`config.mk`:
```
export PLATFORM = ihp-sg13g2
export DESIGN_NAME = ss_stream_tx
export DESIGN_NICKNAME = d
export VERILOG_FILES = /design/src/rtl/ss_stream_tx.sv
export SDC_FILE = /design/constraint.sdc
export NUM_CORES = 1
export LEC_CHECK = 0
export ABC_AREA = 1
export BUFFER_PORTS_ARGS = -buffer_cell sg13g2_buf_1
export CAP_MARGIN = 20
export CORE_ASPECT_RATIO = 1.25
export CORE_UTILIZATION = 29
export DETAILED_ROUTE_END_ITERATION = 12
export PLACE_DENSITY = 0.44
export SLEW_MARGIN = 25
export SYNTH_ARGS = -nofsm -noshare
export SYNTH_HDL_FRONTEND = slang
export SYNTH_SLANG_ARGS = --single-unit
```
`constraint.sdc`:
```
create_clock -name clk -period 2.31 [get_ports clk]
set_input_delay 0.231 -clock clk [delete_from_list [all_inputs] [get_ports clk]]
set_output_delay 0.231 -clock clk [all_outputs]
set_load 0.01 [all_outputs]
```
`src/rtl/ss_stream_tx.sv`:
```
// rtl/ss_stream_tx.sv - stochastic-symbol link transmitter: 9-bit operand to a frame of 2-bit symbols
module ss_stream_tx #(
    parameter int unsigned FRAME_LEN = 128,
    parameter logic [7:0]  SEED      = 8'hA5
) (
    input  logic       clk,
    input  logic       rst,
    input  logic       in_valid,
    output logic       in_ready,
    input  logic [8:0] in_x,
    input  logic       abort,
    input  logic       seed_load,
    input  logic [7:0] seed_in,
    output logic       ss_valid,
    input  logic       ss_ready,
    output logic [1:0] ss_data,
    output logic       ss_last,
    output logic       busy
);

    typedef enum logic {
        IDLE = 1'b0,
        RUN  = 1'b1
    } state_t;

    // cnt is 8 bits wide because a frame never exceeds 256 symbols
    localparam logic [7:0] LAST_CNT = 8'(FRAME_LEN - 1);
    localparam logic [8:0] X_MAX    = 9'd384;

    state_t     state;
    state_t     state_nxt;
    logic [8:0] x_reg;
    logic [7:0] cnt;
    logic [7:0] lfsr;
    logic       accept;
    logic       xfer;
    logic       gt;
    logic [1:0] sym;

    // Next state, handshakes and the combinational symbol derived from registers
    always_comb begin
        state_nxt = state;
        in_ready  = (state == IDLE);
        ss_valid  = (state == RUN);
        busy      = (state == RUN);
        ss_last   = (state == RUN) && (cnt == LAST_CNT);
        // an abort cancels both the operand accept and the symbol transfer of its cycle
        accept    = in_ready && in_valid && !abort;
        xfer      = ss_valid && ss_ready && !abort;
        // clamp guarantees x_reg[8:7]==3 only with x_reg[6:0]==0, so the add cannot wrap
        gt        = (x_reg[6:0] > lfsr[6:0]);
        sym       = x_reg[8:7] + {1'b0, gt};
        ss_data   = ss_valid ? sym : 2'd0;
        if (abort) begin
            state_nxt = IDLE;
        end else begin
            case (state)
                IDLE: if (in_valid) state_nxt = RUN;
                RUN:  if (ss_ready && ss_last) state_nxt = IDLE;
                default: state_nxt = IDLE;
            endcase
        end
    end

    // State register
    always_ff @(posedge clk or negedge rst) begin
        if (!rst) begin
            state <= IDLE;
        end else begin
            state <= state_nxt;
        end
    end

    // Operand, beat counter and LFSR; the LFSR deliberately carries over between frames
    always_ff @(posedge clk or negedge rst) begin
        if (!rst) begin
            x_reg <= 9'd0;
            cnt   <= 8'd0;
            lfsr  <= SEED;
        end else begin
            if (accept) begin
                x_reg <= (in_x > X_MAX) ? X_MAX : in_x;
            end

            if (abort || accept) begin
                cnt <= 8'd0;
            end else if (xfer) begin
                cnt <= ss_last ? 8'd0 : cnt + 8'd1;
            end

            if (seed_load) begin
                lfsr <= (seed_in != 8'd0) ? seed_in : SEED;
            end else if (xfer) begin
                lfsr <= {lfsr[6:0], lfsr[7] ^ lfsr[5] ^ lfsr[4] ^ lfsr[3]};
            end
        end
    end

endmodule
```
`ihp-sg13g2_excerpts/config.mk`:
```
# From ihp-sg13g2/config.mk (excerpt)
# A value set with ?= is a default, which the design's own settings replace.
export DONT_USE_CELLS += \
sg13g2_lgcp_1 \
sg13g2_sighold \
sg13g2_slgcp_1 \
sg13g2_dfrbp_2
export CORE_MARGIN ?= 17.5
export PLACE_DENSITY ?= 0.65
export MIN_ROUTING_LAYER    ?= Metal2
export MAX_ROUTING_LAYER    ?= Metal5
```
`ihp-sg13g2_excerpts/tech.lef`:
```
# From ihp-sg13g2/lef/sg13g2_tech.lef (excerpt)
LAYER Metal1
  TYPE ROUTING ;
  DIRECTION HORIZONTAL ;
  PITCH 0.42 ;
  WIDTH 0.16 ;
END Metal1
LAYER Metal2
  TYPE ROUTING ;
  DIRECTION VERTICAL ;
  PITCH 0.48 ;
  WIDTH 0.20 ;
END Metal2
LAYER Metal3
  TYPE ROUTING ;
  DIRECTION HORIZONTAL ;
  PITCH 0.42 ;
  WIDTH 0.20 ;
END Metal3
LAYER Metal4
  TYPE ROUTING ;
  DIRECTION VERTICAL ;
  PITCH 0.48 ;
  WIDTH 0.20 ;
END Metal4
LAYER Metal5
  TYPE ROUTING ;
  DIRECTION HORIZONTAL ;
  PITCH 0.42 ;
  WIDTH 0.20 ;
END Metal5
# From ihp-sg13g2/lef/sg13g2_stdcell.lef (excerpt)
SITE CoreSite
  CLASS CORE ;
  SIZE 0.48 BY 3.78 ;
END CoreSite
```
`ihp-sg13g2_excerpts/setRC.tcl`:
```
# From ihp-sg13g2/setRC.tcl (excerpt)
# Resistance in kohm and capacitance in pF, per um of wire. Final timing uses extracted values instead.
set_layer_rc -layer Metal2 -resistance 2.53519E-03 -capacitance 1.69121E-04
set_layer_rc -layer Metal3 -resistance 1.54329E-03 -capacitance 1.82832E-04
set_layer_rc -layer Metal4 -resistance 6.31424E-04 -capacitance 1.66454E-04
set_layer_rc -layer Metal5 -resistance 6.84051E-04 -capacitance 8.57431E-05
set_wire_rc -signal -resistance 2.07259E-03 -capacitance 1.73072E-04
set_wire_rc -clock -resistance 2.48603E-03 -capacitance 1.44812E-04
```
`ihp-sg13g2_excerpts/cells.lib`:
```
/* An excerpt, not the whole library; the values are those that the flow read. It holds, for a
   selection of cell families, the type with the most instances after synthesis (run 1). Some cells
   of the worst setup path after synthesis (run 1) are included. Delay tables are given for some
   arcs of that path, cut to the rows and columns near its slews and loads. Everything else is left
   out. */
/* ihp-sg13g2/lib/sg13g2_stdcell_typ_1p20V_25C.lib */
library (sg13g2_stdcell_typ_1p20V_25C) {
  delay_model : table_lookup;
  capacitive_load_unit (1,pf);
  leakage_power_unit : "1pW";
  time_unit : "1ns";
  voltage_unit : "1V";
  nom_temperature : 25;
  nom_voltage : 1.2;
  operating_conditions (sg13g2_stdcell_typ_1p20V_25C) {
    process : 1;
    temperature : 25;
    voltage : 1.2;
  }
  lu_table_template (TIMING_DELAY_7x7ds1) {
    variable_1 : input_net_transition;
    variable_2 : total_output_net_capacitance;
  }
  cell (sg13g2_dfrbpq_1) {
    area : 48.9888;
    cell_leakage_power : 510.516;
    pin (Q) {
      direction : "output";
      function : "IQ";
      timing () {
        related_pin : "CLK";
        timing_sense : non_unate;
        timing_type : rising_edge;
        cell_fall (TIMING_DELAY_7x7ds1) {
          index_1 ("0.0186, 0.0966, 0.174");
          index_2 ("0.001, 0.0234, 0.039");
          values ( \
            "0.154285, 0.209118, 0.243731", \
            "0.191894, 0.246853, 0.281603", \
            "0.217177, 0.272107, 0.306819" \
          );
        }
      }
    }
    pin (CLK) {
      direction : "input";
      capacitance : 0.00276968;
    }
    pin (D) {
      direction : "input";
      capacitance : 0.00141962;
    }
    pin (RESET_B) {
      direction : "input";
      capacitance : 0.00508666;
    }
    ff (IQ,IQN) {
      clear : "RESET_B'";
      clocked_on : "CLK";
      next_state : "D";
    }
  }
  cell (sg13g2_inv_1) {
    area : 5.4432;
    cell_leakage_power : 63.0032;
    pin (Y) {
      direction : "output";
      function : "!(A)";
      timing () {
        related_pin : "A";
        timing_sense : negative_unate;
        timing_type : combinational;
        cell_rise (TIMING_DELAY_7x7ds1) {
          index_1 ("0.0186, 0.0966");
          index_2 ("0.001, 0.0234");
          values ( \
            "0.0205647, 0.0848969", \
            "0.0398334, 0.127379" \
          );
        }
      }
    }
    pin (A) {
      direction : "input";
      capacitance : 0.00286745;
    }
  }
  cell (sg13g2_nand2_1) {
    area : 7.2576;
    cell_leakage_power : 81.2456;
    pin (Y) {
      direction : "output";
      function : "!(A*B)";
      timing () {
        related_pin : "A";
        timing_sense : negative_unate;
        timing_type : combinational;
        cell_rise (TIMING_DELAY_7x7ds1) {
          index_1 ("0.0186, 0.0966");
          index_2 ("0.001, 0.0234");
          values ( \
            "0.022718, 0.0868603", \
            "0.0437056, 0.129513" \
          );
        }
        cell_fall (TIMING_DELAY_7x7ds1) {
          index_1 ("0.0186, 0.0966");
          index_2 ("0.001, 0.0234, 0.039");
          values ( \
            "0.0301493, 0.124142, 0.187883", \
            "0.0529312, 0.165599, 0.230177" \
          );
        }
      }
    }
    pin (A) {
      direction : "input";
      capacitance : 0.00288593;
    }
    pin (B) {
      direction : "input";
      capacitance : 0.00297812;
    }
  }
  cell (sg13g2_nor2_1) {
    area : 7.2576;
    cell_leakage_power : 82.9235;
    pin (Y) {
      direction : "output";
      function : "!(A+B)";
    }
    pin (A) {
      direction : "input";
      capacitance : 0.00304068;
    }
    pin (B) {
      direction : "input";
      capacitance : 0.00291906;
    }
  }
  cell (sg13g2_nor2b_1) {
    area : 9.072;
    pin (Y) {
      direction : "output";
      function : "!(A+!B_N)";
      timing () {
        related_pin : "B_N";
        timing_sense : positive_unate;
        timing_type : combinational;
        cell_rise (TIMING_DELAY_7x7ds1) {
          index_1 ("0.0186, 0.0966");
          index_2 ("0.001, 0.0234");
          values ( \
            "0.0718906, 0.203199", \
            "0.105429, 0.236985" \
          );
        }
      }
    }
    pin (A) {
      direction : "input";
      capacitance : 0.00292348;
    }
    pin (B_N) {
      direction : "input";
      capacitance : 0.00226593;
    }
  }
  cell (sg13g2_o21ai_1) {
    area : 9.072;
    cell_leakage_power : 126.64;
    pin (Y) {
      direction : "output";
      function : "!((A1+A2)*B1)";
    }
    pin (A1) {
      direction : "input";
      capacitance : 0.00337155;
    }
    pin (A2) {
      direction : "input";
      capacitance : 0.0033406;
    }
    pin (B1) {
      direction : "input";
      capacitance : 0.00320963;
    }
  }
}
```
==> Cells and area after synthesis (run 1), for the excerpt's cell types <==
{ "synth_cell_usage": {"columns": ["lib_cell", "n", "area_um2"], "rows": [
  ["dfrbpq_1", 26, 1273.7],
  ["inv_1", 24, 130.6],
  ["nand2_1", 22, 159.7],
  ["nor2_1", 19, 137.9],
  ["o21ai_1", 17, 154.2],
  ["nor2b_1", 7, 63.5],
  ["other types (17)", 60, 618.4],
  ["total", 175, 2538.1]
]} }

==> Slew, load and delay along the worst setup path after synthesis (run 1) <==
Ideal clock, no wire load.
{ "synth_path_start": {"kind": "reg-to-output", "launch_clk_at_ns": 0.0000} }
{ "synth_arcs": {"columns": ["lib_cell", "pins", "edges", "input_slew_ns", "output_load_pF", "cell_delay_ns"], "rows": [
  ["dfrbpq_1", "CLK to Q", "rise to fall", 0.0000, 0.0148, 0.1791],
  ["inv_1", "A to Y", "fall to rise", 0.0541, 0.0092, 0.0567],
  ["nand2_1", "A to Y", "rise to fall", 0.0512, 0.0028, 0.0481],
  ["nand2_1", "A to Y", "fall to rise", 0.0351, 0.0031, 0.0336],
  ["nand2_1", "B to Y", "rise to fall", 0.0297, 0.0028, 0.0464],
  ["nand2_1", "A to Y", "fall to rise", 0.0338, 0.0029, 0.0327],
  ["nand2_1", "A to Y", "rise to fall", 0.0318, 0.0028, 0.0420],
  ["nand2_1", "A to Y", "fall to rise", 0.0356, 0.0029, 0.0332],
  ["nand2_1", "A to Y", "rise to fall", 0.0273, 0.0028, 0.0406],
  ["nand2_1", "A to Y", "fall to rise", 0.0344, 0.0094, 0.0526],
  ["nand2_1", "A to Y", "rise to fall", 0.0537, 0.0051, 0.0593],
  ["nand2b_1", "B to Y", "fall to rise", 0.0475, 0.0023, 0.0400],
  ["nor2b_1", "B_N to Y", "rise to rise", 0.0299, 0.0100, 0.1295]
]} }
{ "synth_path_end": {"arrival_ns": 0.7937, "required_time_ns": 2.0790, "setup_slack_ns": 1.2853} }

==> results.sh, run 1 <==
export IMPL_drv_fanout=0
export IMPL_place_congestion=0.474
export IMPL_initial_core_util_pct=30.0
export IMPL_synth_seq_cells=26
export IMPL_utilization_pct=33.7
export IMPL_die_x_microns=119
export IMPL_p_per_area_nw_per_um2=359
export IMPL_p_leak_uw=0.353
export IMPL_slew_headroom_pct=89.4
export IMPL_metal2_length_microns=2860
export IMPL_endpoint="ss_data[1]"
export IMPL_synth_fp_nets=198
export IMPL_setup_slack_ns=0.869
export IMPL_period_needed_ns=1.44
export IMPL_grt_first_pass_wirelength_microns=7910
export IMPL_preCtsSetupSlack_ns=1.08
export IMPL_n_antenna_cell=0
export IMPL_drt_first_pass_iters=4
export IMPL_vias=1232
export IMPL_synth_comb_area_leader="simple AND/OR/NAND/NOR gates"
export IMPL_numCtsBuffers=5
export IMPL_rr_endpoint="cnt[5]"
export IMPL_synth_mux_area_share_pct=1.43
export IMPL_drv_cap=0
export IMPL_wl_per_cell_microns=22.3
export IMPL_synth_compound_area_share_pct=12.8
export IMPL_clock_root_buffer="buf_4"
export IMPL_timing_hold_violations_final=0
export IMPL_worstSetupStartpoint="lfsr[5]"
export IMPL_cts_resized=0
export IMPL_antenna_found_initial=0
export IMPL_postRouteAntennaNets=0
export IMPL_largest_reg_flops=9
export IMPL_drt_total_wl_microns=4780
export IMPL_timing_rr_start="busy"
export IMPL_cp_max_fo=4
export IMPL_die_h_microns=140
export IMPL_synthSimpleGateAreaFrac_pct=27.0
export IMPL_cp_arrival_ns=1.21
export IMPL_tns_ns=0
export IMPL_clk_pin_slew_ns=0.05
export IMPL_postSynthCellCount=175
export IMPL_vdd_drop_max_v=0.00152
export IMPL_cp_end_kind="primary output"
export IMPL_startpoint_type="flip-flop"
export IMPL_die_area_sq_um=16600
export IMPL_grt_ovfl_total=0
export IMPL_fmaxAchievable_mhz=694
export IMPL_outcome="finished, final reports clean"
export IMPL_tightest_slew_ns=0.267
export IMPL_wl_metal3_microns=1880
export IMPL_synth_cell_types=23
export IMPL_num_tap_cells=0
export IMPL_critical_path_class="reg2out"
export IMPL_rsz0062_at_grt="false"
export IMPL_ff2ff_setup_slack_ns=1.20
export IMPL_tritoncts="done"
export IMPL_portBuffers=28
export IMPL_dr_wl_metal4_microns=31
export IMPL_finalNetCount=237
export IMPL_drc=0
export IMPL_rows=27
export IMPL_htreeDepth=2
export IMPL_setup_viol=0
export IMPL_vias_per_cell=5.76
export IMPL_synth_xor_area_share_pct=1.72
export IMPL_worst_r2r_path_depth=10
export IMPL_post_cts_setup_buffer_count=0
export IMPL_grt_pass1_vias=1325
export IMPL_seq_area_frac_synth_pct=50.2
export IMPL_required_ns=2.08
export IMPL_drive_above_1_share_pct=7.48
export IMPL_clk_path_buf_depth=2
export IMPL_clk_latency_ns=0.19
export IMPL_hold_class="in2reg"
export IMPL_fin_cells=214
export IMPL_cts_hold_buf=0
export IMPL_grt_start_max_net_pins=9
export IMPL_ys_warn_count=1
export IMPL_fin_crit_sh_pct=62.4
export IMPL_cts_sinks=26
export IMPL_dpl_hpwl_microns=3900
export IMPL_area_delta_synth_final_pct=12.4
export IMPL_final_max_slew_viol_count=0
export IMPL_syn_area_sq_um=2540
export IMPL_dpl_cell_count=207
export IMPL_drt_iter0_drc=57
export IMPL_skew_ns=0.00156
export IMPL_core_area_sq_um=8480
export IMPL_ios=29
export IMPL_syn_avg_cell_area_sq_um=14.5
export IMPL_track_usage_pct=4.25
placed cells by master (no fill, tap or decap), drive strengths merged:
master | Yosys | final
buf | 3 | 40
inv | 27 | 29
dfrbpq | 26 | 26
nand2 | 24 | 24
nor2 | 23 | 23
o21ai | 17 | 17
nor3 | 10 | 10
a21oi | 9 | 9
nand3 | 8 | 8
a22oi | 7 | 7
nor2b | 7 | 7
nor4 | 3 | 3
xnor2 | 3 | 3
nand2b | 3 | 3
mux2 | 2 | 2
nand4 | 1 | 1
nand3b | 1 | 1
a21o | 1 | 1
stage by stage:
step | total power [uW] | hold WS [ns] | cell area, sq um
2_1_floorplan | 798 | 0.253 | 2540
3_3_place_gp | 851 | 0.275 | 2770
3_5_place_dp | 852 | 0.273 | 2770
4_1_cts | 1030 | 0.208 | 2850
5_1_grt | 1070 | 0.205 | 2850
6_report | 1020 | 0.213 | 2850
worst min path at each step:
| stage | startpoint | slack, ns | endpoint | cells past startpoint |
|---|---|---|---|---|
| after global placement | cnt[7] | 0.27 | cnt[7] | 2 |
| after global routing | in_x[3] | 0.20 | x_reg[3] | 3 |
| final | in_x[6] | 0.21 | x_reg[6] | 3 |
| after CTS | in_x[4] | 0.21 | x_reg[4] | 3 |
| after detailed placement | cnt[7] | 0.27 | cnt[7] | 2 |
| after floorplan | cnt[7] | 0.25 | cnt[7] | 2 |
power breakdown:
group	switching (uW)	total, uW	internal, uW
Clock	98.0	181	82.7
Combinational	82.0	146	63.7
Sequential	27.3	697	670
Total	207	1020	816
layout make-up:
cell class / count / area [sq um]
Multi-Input combinational cell: 119 / 1090
Inverter: 27 / 152
Timing Repair Buffer: 35 / 254
Sequential cell: 26 / 1270
Fill cell: 603 / 5620
Clock buffer: 5 / 72.6
Clock inverter: 2 / 10.9
critical path, cell delays in order, from the launching register on:
cell      delay (ns)
dfrbpq_1        0.21
inv_1           0.08
nand2_1         0.06
nand2_1         0.04
nand2_1         0.05
nand2_1         0.04
nand2_1         0.05
nand2_1         0.04
nand2_1         0.05
nand2_1         0.07
nand2_1         0.08
nand2b_1        0.05
nor2b_1         0.09
buf_1           0.10
cells in the mapped netlist:
cell | number | area (sq um)
dfrbpq_1 | 26 | 1270
a21o_1 | 1 | 12.7
xnor2_1 | 3 | 43.5
a22oi_1 | 7 | 75.9
o21ai_1 | 17 | 154
nand3b_1 | 1 | 12.7
mux2_1 | 2 | 36.3
nand2b_2 | 1 | 14.5
nand2_2 | 2 | 21.8
nor3_1 | 9 | 81.6
nand2_1 | 22 | 160
nor2_1 | 19 | 138
inv_1 | 24 | 131
nor4_1 | 3 | 32.7
nor2b_1 | 7 | 63.5
nand2b_1 | 2 | 18.1
nand3_1 | 8 | 72.6
a21oi_1 | 9 | 81.6
nor2_2 | 4 | 43.5
nor3_2 | 1 | 16.3
inv_2 | 3 | 21.8
nand4_1 | 1 | 10.9
buf_1 | 3 | 21.8
logic make-up (layout without fill, tap and decap cells):
kind of cell	after synthesis	in the layout
buf+inv	30	69
simple gates	80	80
compound gates	34	34
xor+xnor	3	3
flops	26	26
mux	2	2
layer usage:
layer	track usage [%]	share of wire [%]	up-vias
Metal2	11.6	60	544
Metal5	0	0	-
Metal3	6.10	39	10
Metal4	0	0.65	0
Metal1	-	-	678
Power figures use the tool's default switching activity.
==> inputs of run 2 (changes only) <==
--- a/config.mk
+++ b/config.mk
@@ -5,7 +5,7 @@
 export SDC_FILE = /design/constraint.sdc
 export NUM_CORES = 1
 export LEC_CHECK = 0
-export ABC_AREA = 1
+export ABC_AREA = 0
 export BUFFER_PORTS_ARGS = -buffer_cell sg13g2_buf_1
 export CAP_MARGIN = 20
 export CORE_ASPECT_RATIO = 1.25
==> constraint.sdc (replaced) <==
create_clock -name clk -period 1.4 [get_ports clk]
set_input_delay 0.14 -clock clk [delete_from_list [all_inputs] [get_ports clk]]
set_output_delay 0.14 -clock clk [all_outputs]
set_load 0.01 [all_outputs]
==> run 2 against run 1 <==
  * Count of clock-buffer cells in the layout unchanged
  * Design area up 1.1%
  * Sequential cell count unchanged
  * Combinational power up 60%
  * Sequential share of layout area down 0.38 points
  * First-iteration DRC count down 14%
  * Critical path type unchanged
  * Critical endpoint unchanged
  * Largest cell class unchanged
==> results.sh, run 2 <==
export IMPL_outcome="finished, final reports clean"
export IMPL_wl_metal3_microns=1980
export IMPL_grt_first_pass_wirelength_microns=7920
export IMPL_swShare_pct=19.9
export IMPL_skew_ns=0.00207
export IMPL_p_comb_share_pct=13.9
export IMPL_cp_max_fo=5
export IMPL_grt_ovfl_total=0
export IMPL_clock_root_buffer="buf_4"
export IMPL_p_per_area_nw_per_um2=580
export IMPL_postSynthCellCount=165
export IMPL_routed_top_layer="Metal4"
export IMPL_initial_core_util_pct=30.0
export IMPL_required_ns=1.26
export IMPL_drv_cap=0
export IMPL_drt_iter0_drc=49
export IMPL_yosysTopAreaCellShare_pct=49.8
export IMPL_postRouteAntennaNets=0
export IMPL_synth_fp_nets=188
export IMPL_drt_first_pass_iters=4
export IMPL_fmaxAchievable_mhz=767
export IMPL_seq_area_frac_synth_pct=49.8
export IMPL_critical_path_class="reg2out"
export IMPL_dpl_hpwl_microns=4010
export IMPL_cp_slowest_cell="dfrbpq_2"
export IMPL_cts_hold_buf=0
export IMPL_multi_input_area_sq_um=1200
export IMPL_synth_largest_area_cell="dfrbpq_1"
export IMPL_startpoint_type="flip-flop"
export IMPL_final_cell_mix="buf_1 (36), dfrbpq_1 (24), nand2_1 (23), o21ai_1 (21), nor2_1 (15)"
export IMPL_portBuffers=28
export IMPL_drv_fanout=0
export IMPL_clk_pin_slew_ns=0.05
export IMPL_place_congestion=0.491
export IMPL_final_common_cell="buf_1"
export IMPL_ios=29
export IMPL_vdd_drop_max_v=0.00305
export IMPL_p_seq_share_pct=68.2
export IMPL_yosysMostFrequentCell="dfrbpq_1"
export IMPL_dr_wl_metal4_microns=36
export IMPL_tritoncts="done"
export IMPL_rows=27
export IMPL_preCtsSetupSlack_ns=0.223
export IMPL_drc=0
export IMPL_yosys_top_cells_count="dfrbpq_1 (26), nand2_1 (23), o21ai_1 (21)"
export IMPL_synth_cell_types=24
export IMPL_crit_buf_inv=2
export IMPL_core_area_sq_um=8520
export IMPL_setup_slack_ns=0.0968
export IMPL_worst_r2r_path_depth=6
export IMPL_p_clk_share_pct=17.9
export IMPL_htreeDepth=2
export IMPL_syn_avg_cell_area_sq_um=15.5
export IMPL_crit_family="compound AO/OA/AOI/OAI gates"
export IMPL_antenna_found_initial=0
export IMPL_slew_headroom_pct=88.0
export IMPL_ff2ff_setup_slack_ns=0.29
export IMPL_track_usage_pct=4.36
export IMPL_vias=1210
export IMPL_metal2_length_microns=3000
export IMPL_switching_power_uw=333
export IMPL_min_delay_start="in_x[6]"
export IMPL_tightest_slew_ns=0.301
export IMPL_timing_rr_start="busy"
export IMPL_cts_sinks=26
export IMPL_die_area_sq_um=16700
export IMPL_n_antenna_cell=0
export IMPL_tns_ns=0
export IMPL_worstHoldEndpoint="x_reg[6]"
export IMPL_numCtsBuffers=5
export IMPL_final_max_slew_viol_count=0
export IMPL_synth_seq_cells=26
export IMPL_area_delta_synth_final_pct=12.8
export IMPL_vias_per_cell=5.93
export IMPL_cp_end_kind="primary output"
export IMPL_seqCellArea_sq_um=1280
export IMPL_clk_latency_ns=0.19
export IMPL_fin_crit_sh_pct=93.1
export IMPL_hold_class="in2reg"
export IMPL_drive_above_1_share_pct=5.88
export IMPL_finalNetCount=227
export IMPL_period_needed_ns=1.30
export IMPL_die_h_microns=140
export IMPL_die_x_microns=119
export IMPL_num_tap_cells=0
export IMPL_drt_total_wl_microns=5020
export IMPL_grt_pass1_vias=1267
export IMPL_ys_warn_count=1
export IMPL_synthFlopType="dfrbpq_1"
export IMPL_rr_endpoint="lfsr[6]"
export IMPL_internal_power_uw=1340
export IMPL_path_cells="nor2_2 > a221oi_1 > a221oi_1 > buf_2 > o21ai_1 > mux2_1 > buf_1"
export IMPL_yosys_top_cells_area="dfrbpq_1 (50%), o21ai_1 (7.4%), nand2_1 (6.5%), nor2_1 (4.3%), xor2_1 (3.4%)"
export IMPL_timing_hold_violations_final=0
export IMPL_critPathMaxStageDelay_ns=0.22
export IMPL_largest_reg_flops=9
export IMPL_p_leak_uw=0.357
export IMPL_cpMostUsedCell="a221oi_1"
export IMPL_nFillCells=587
export IMPL_grt_start_max_net_pins=9
export IMPL_setup_viol=0
export IMPL_hold_depth=3
export IMPL_syn_area_sq_um=2560
export IMPL_cp_arrival_ns=1.16
export IMPL_wl_per_cell_microns=24.6
export IMPL_clk_path_buf_depth=2
==> run 2: timing repair <==
action	4_1_cts	5_1_grt
setup endpoints to repair	1	2
pin swaps	1	2
gates cloned	0	0
gates resized for setup	0	4
setup buffers	0	2
==> run 2: power by group through the flow <==
stage / clock [uW] / combinational (uW) / sequential [uW]
after floorplan: 0 / 160 / 1140
after global placement: 0 / 219 / 1150
after detailed placement: 0 / 224 / 1150
after CTS: 309 / 226 / 1140
after global routing: 337 / 262 / 1150
final: 300 / 233 / 1140
==> run 2: cells by family after synthesis <==
family,count (synthesis),share of synthesized area [%]
AOI/OAI and AO/OA,35,13.5
muxes,4,2.83
xor gates and xnor gates,10,5.67
and+or+nand+nor,75,24.6
DFF,26,49.8
buffers and inverters,15,3.61
==> run 2: final cells by class <==
type,instances,share of cell area (%)
Timing Repair Buffer,38,9.68
Clock inverter,2,0.377
Sequential cell,26,44.2
Inverter,9,1.70
Multi-Input combinational cell,124,41.5
Clock buffer,5,2.51
==> run 2: how the worst max path moves through the flow <==
stage	start	to	slack, ns	cells past startpoint
floorplan	lfsr[5]	ss_data[0]	0.39	5
detailed placement	lfsr[5]	ss_data[0]	0.22	6
global placement	lfsr[5]	ss_data[0]	0.28	6
CTS	lfsr[5]	ss_data[0]	0.008	6
finish	lfsr[5]	ss_data[1]	0.1	7
global route	x_reg[1]	ss_data[0]	-0.006	7
==> run 2: per-stage QoR <==
step	instance area, sq um	hold WS (ns)	total power, uW	util (%)	cells
final	2890	0.103	1680	33.9	204
after global routing	2890	0.0957	1750	33.9	204
after CTS	2860	0.0992	1680	33.6	202
after detailed placement	2780	0.271	1380	32.6	195
after global placement	2780	0.267	1370	32.6	195
after floorplan	2560	0.236	1300	-	165
==> run 2: worst register-to-register path: stages (launching register included) <==
cell and delay [ns]:
dfrbpq_1 0.27, nand3b_1 0.15, buf_1 0.15, buf_1 0.16, nor2_1 0.09, a21oi_1 0.05, o21ai_1 0.10
==> run 2: routing by layer <==
layer / vias up / global-route usage (%)
Metal1: 656 / -
Metal3: 10 / 6.40
Metal5: - / 0
Metal4: 0 / 0
Metal2: 544 / 11.7
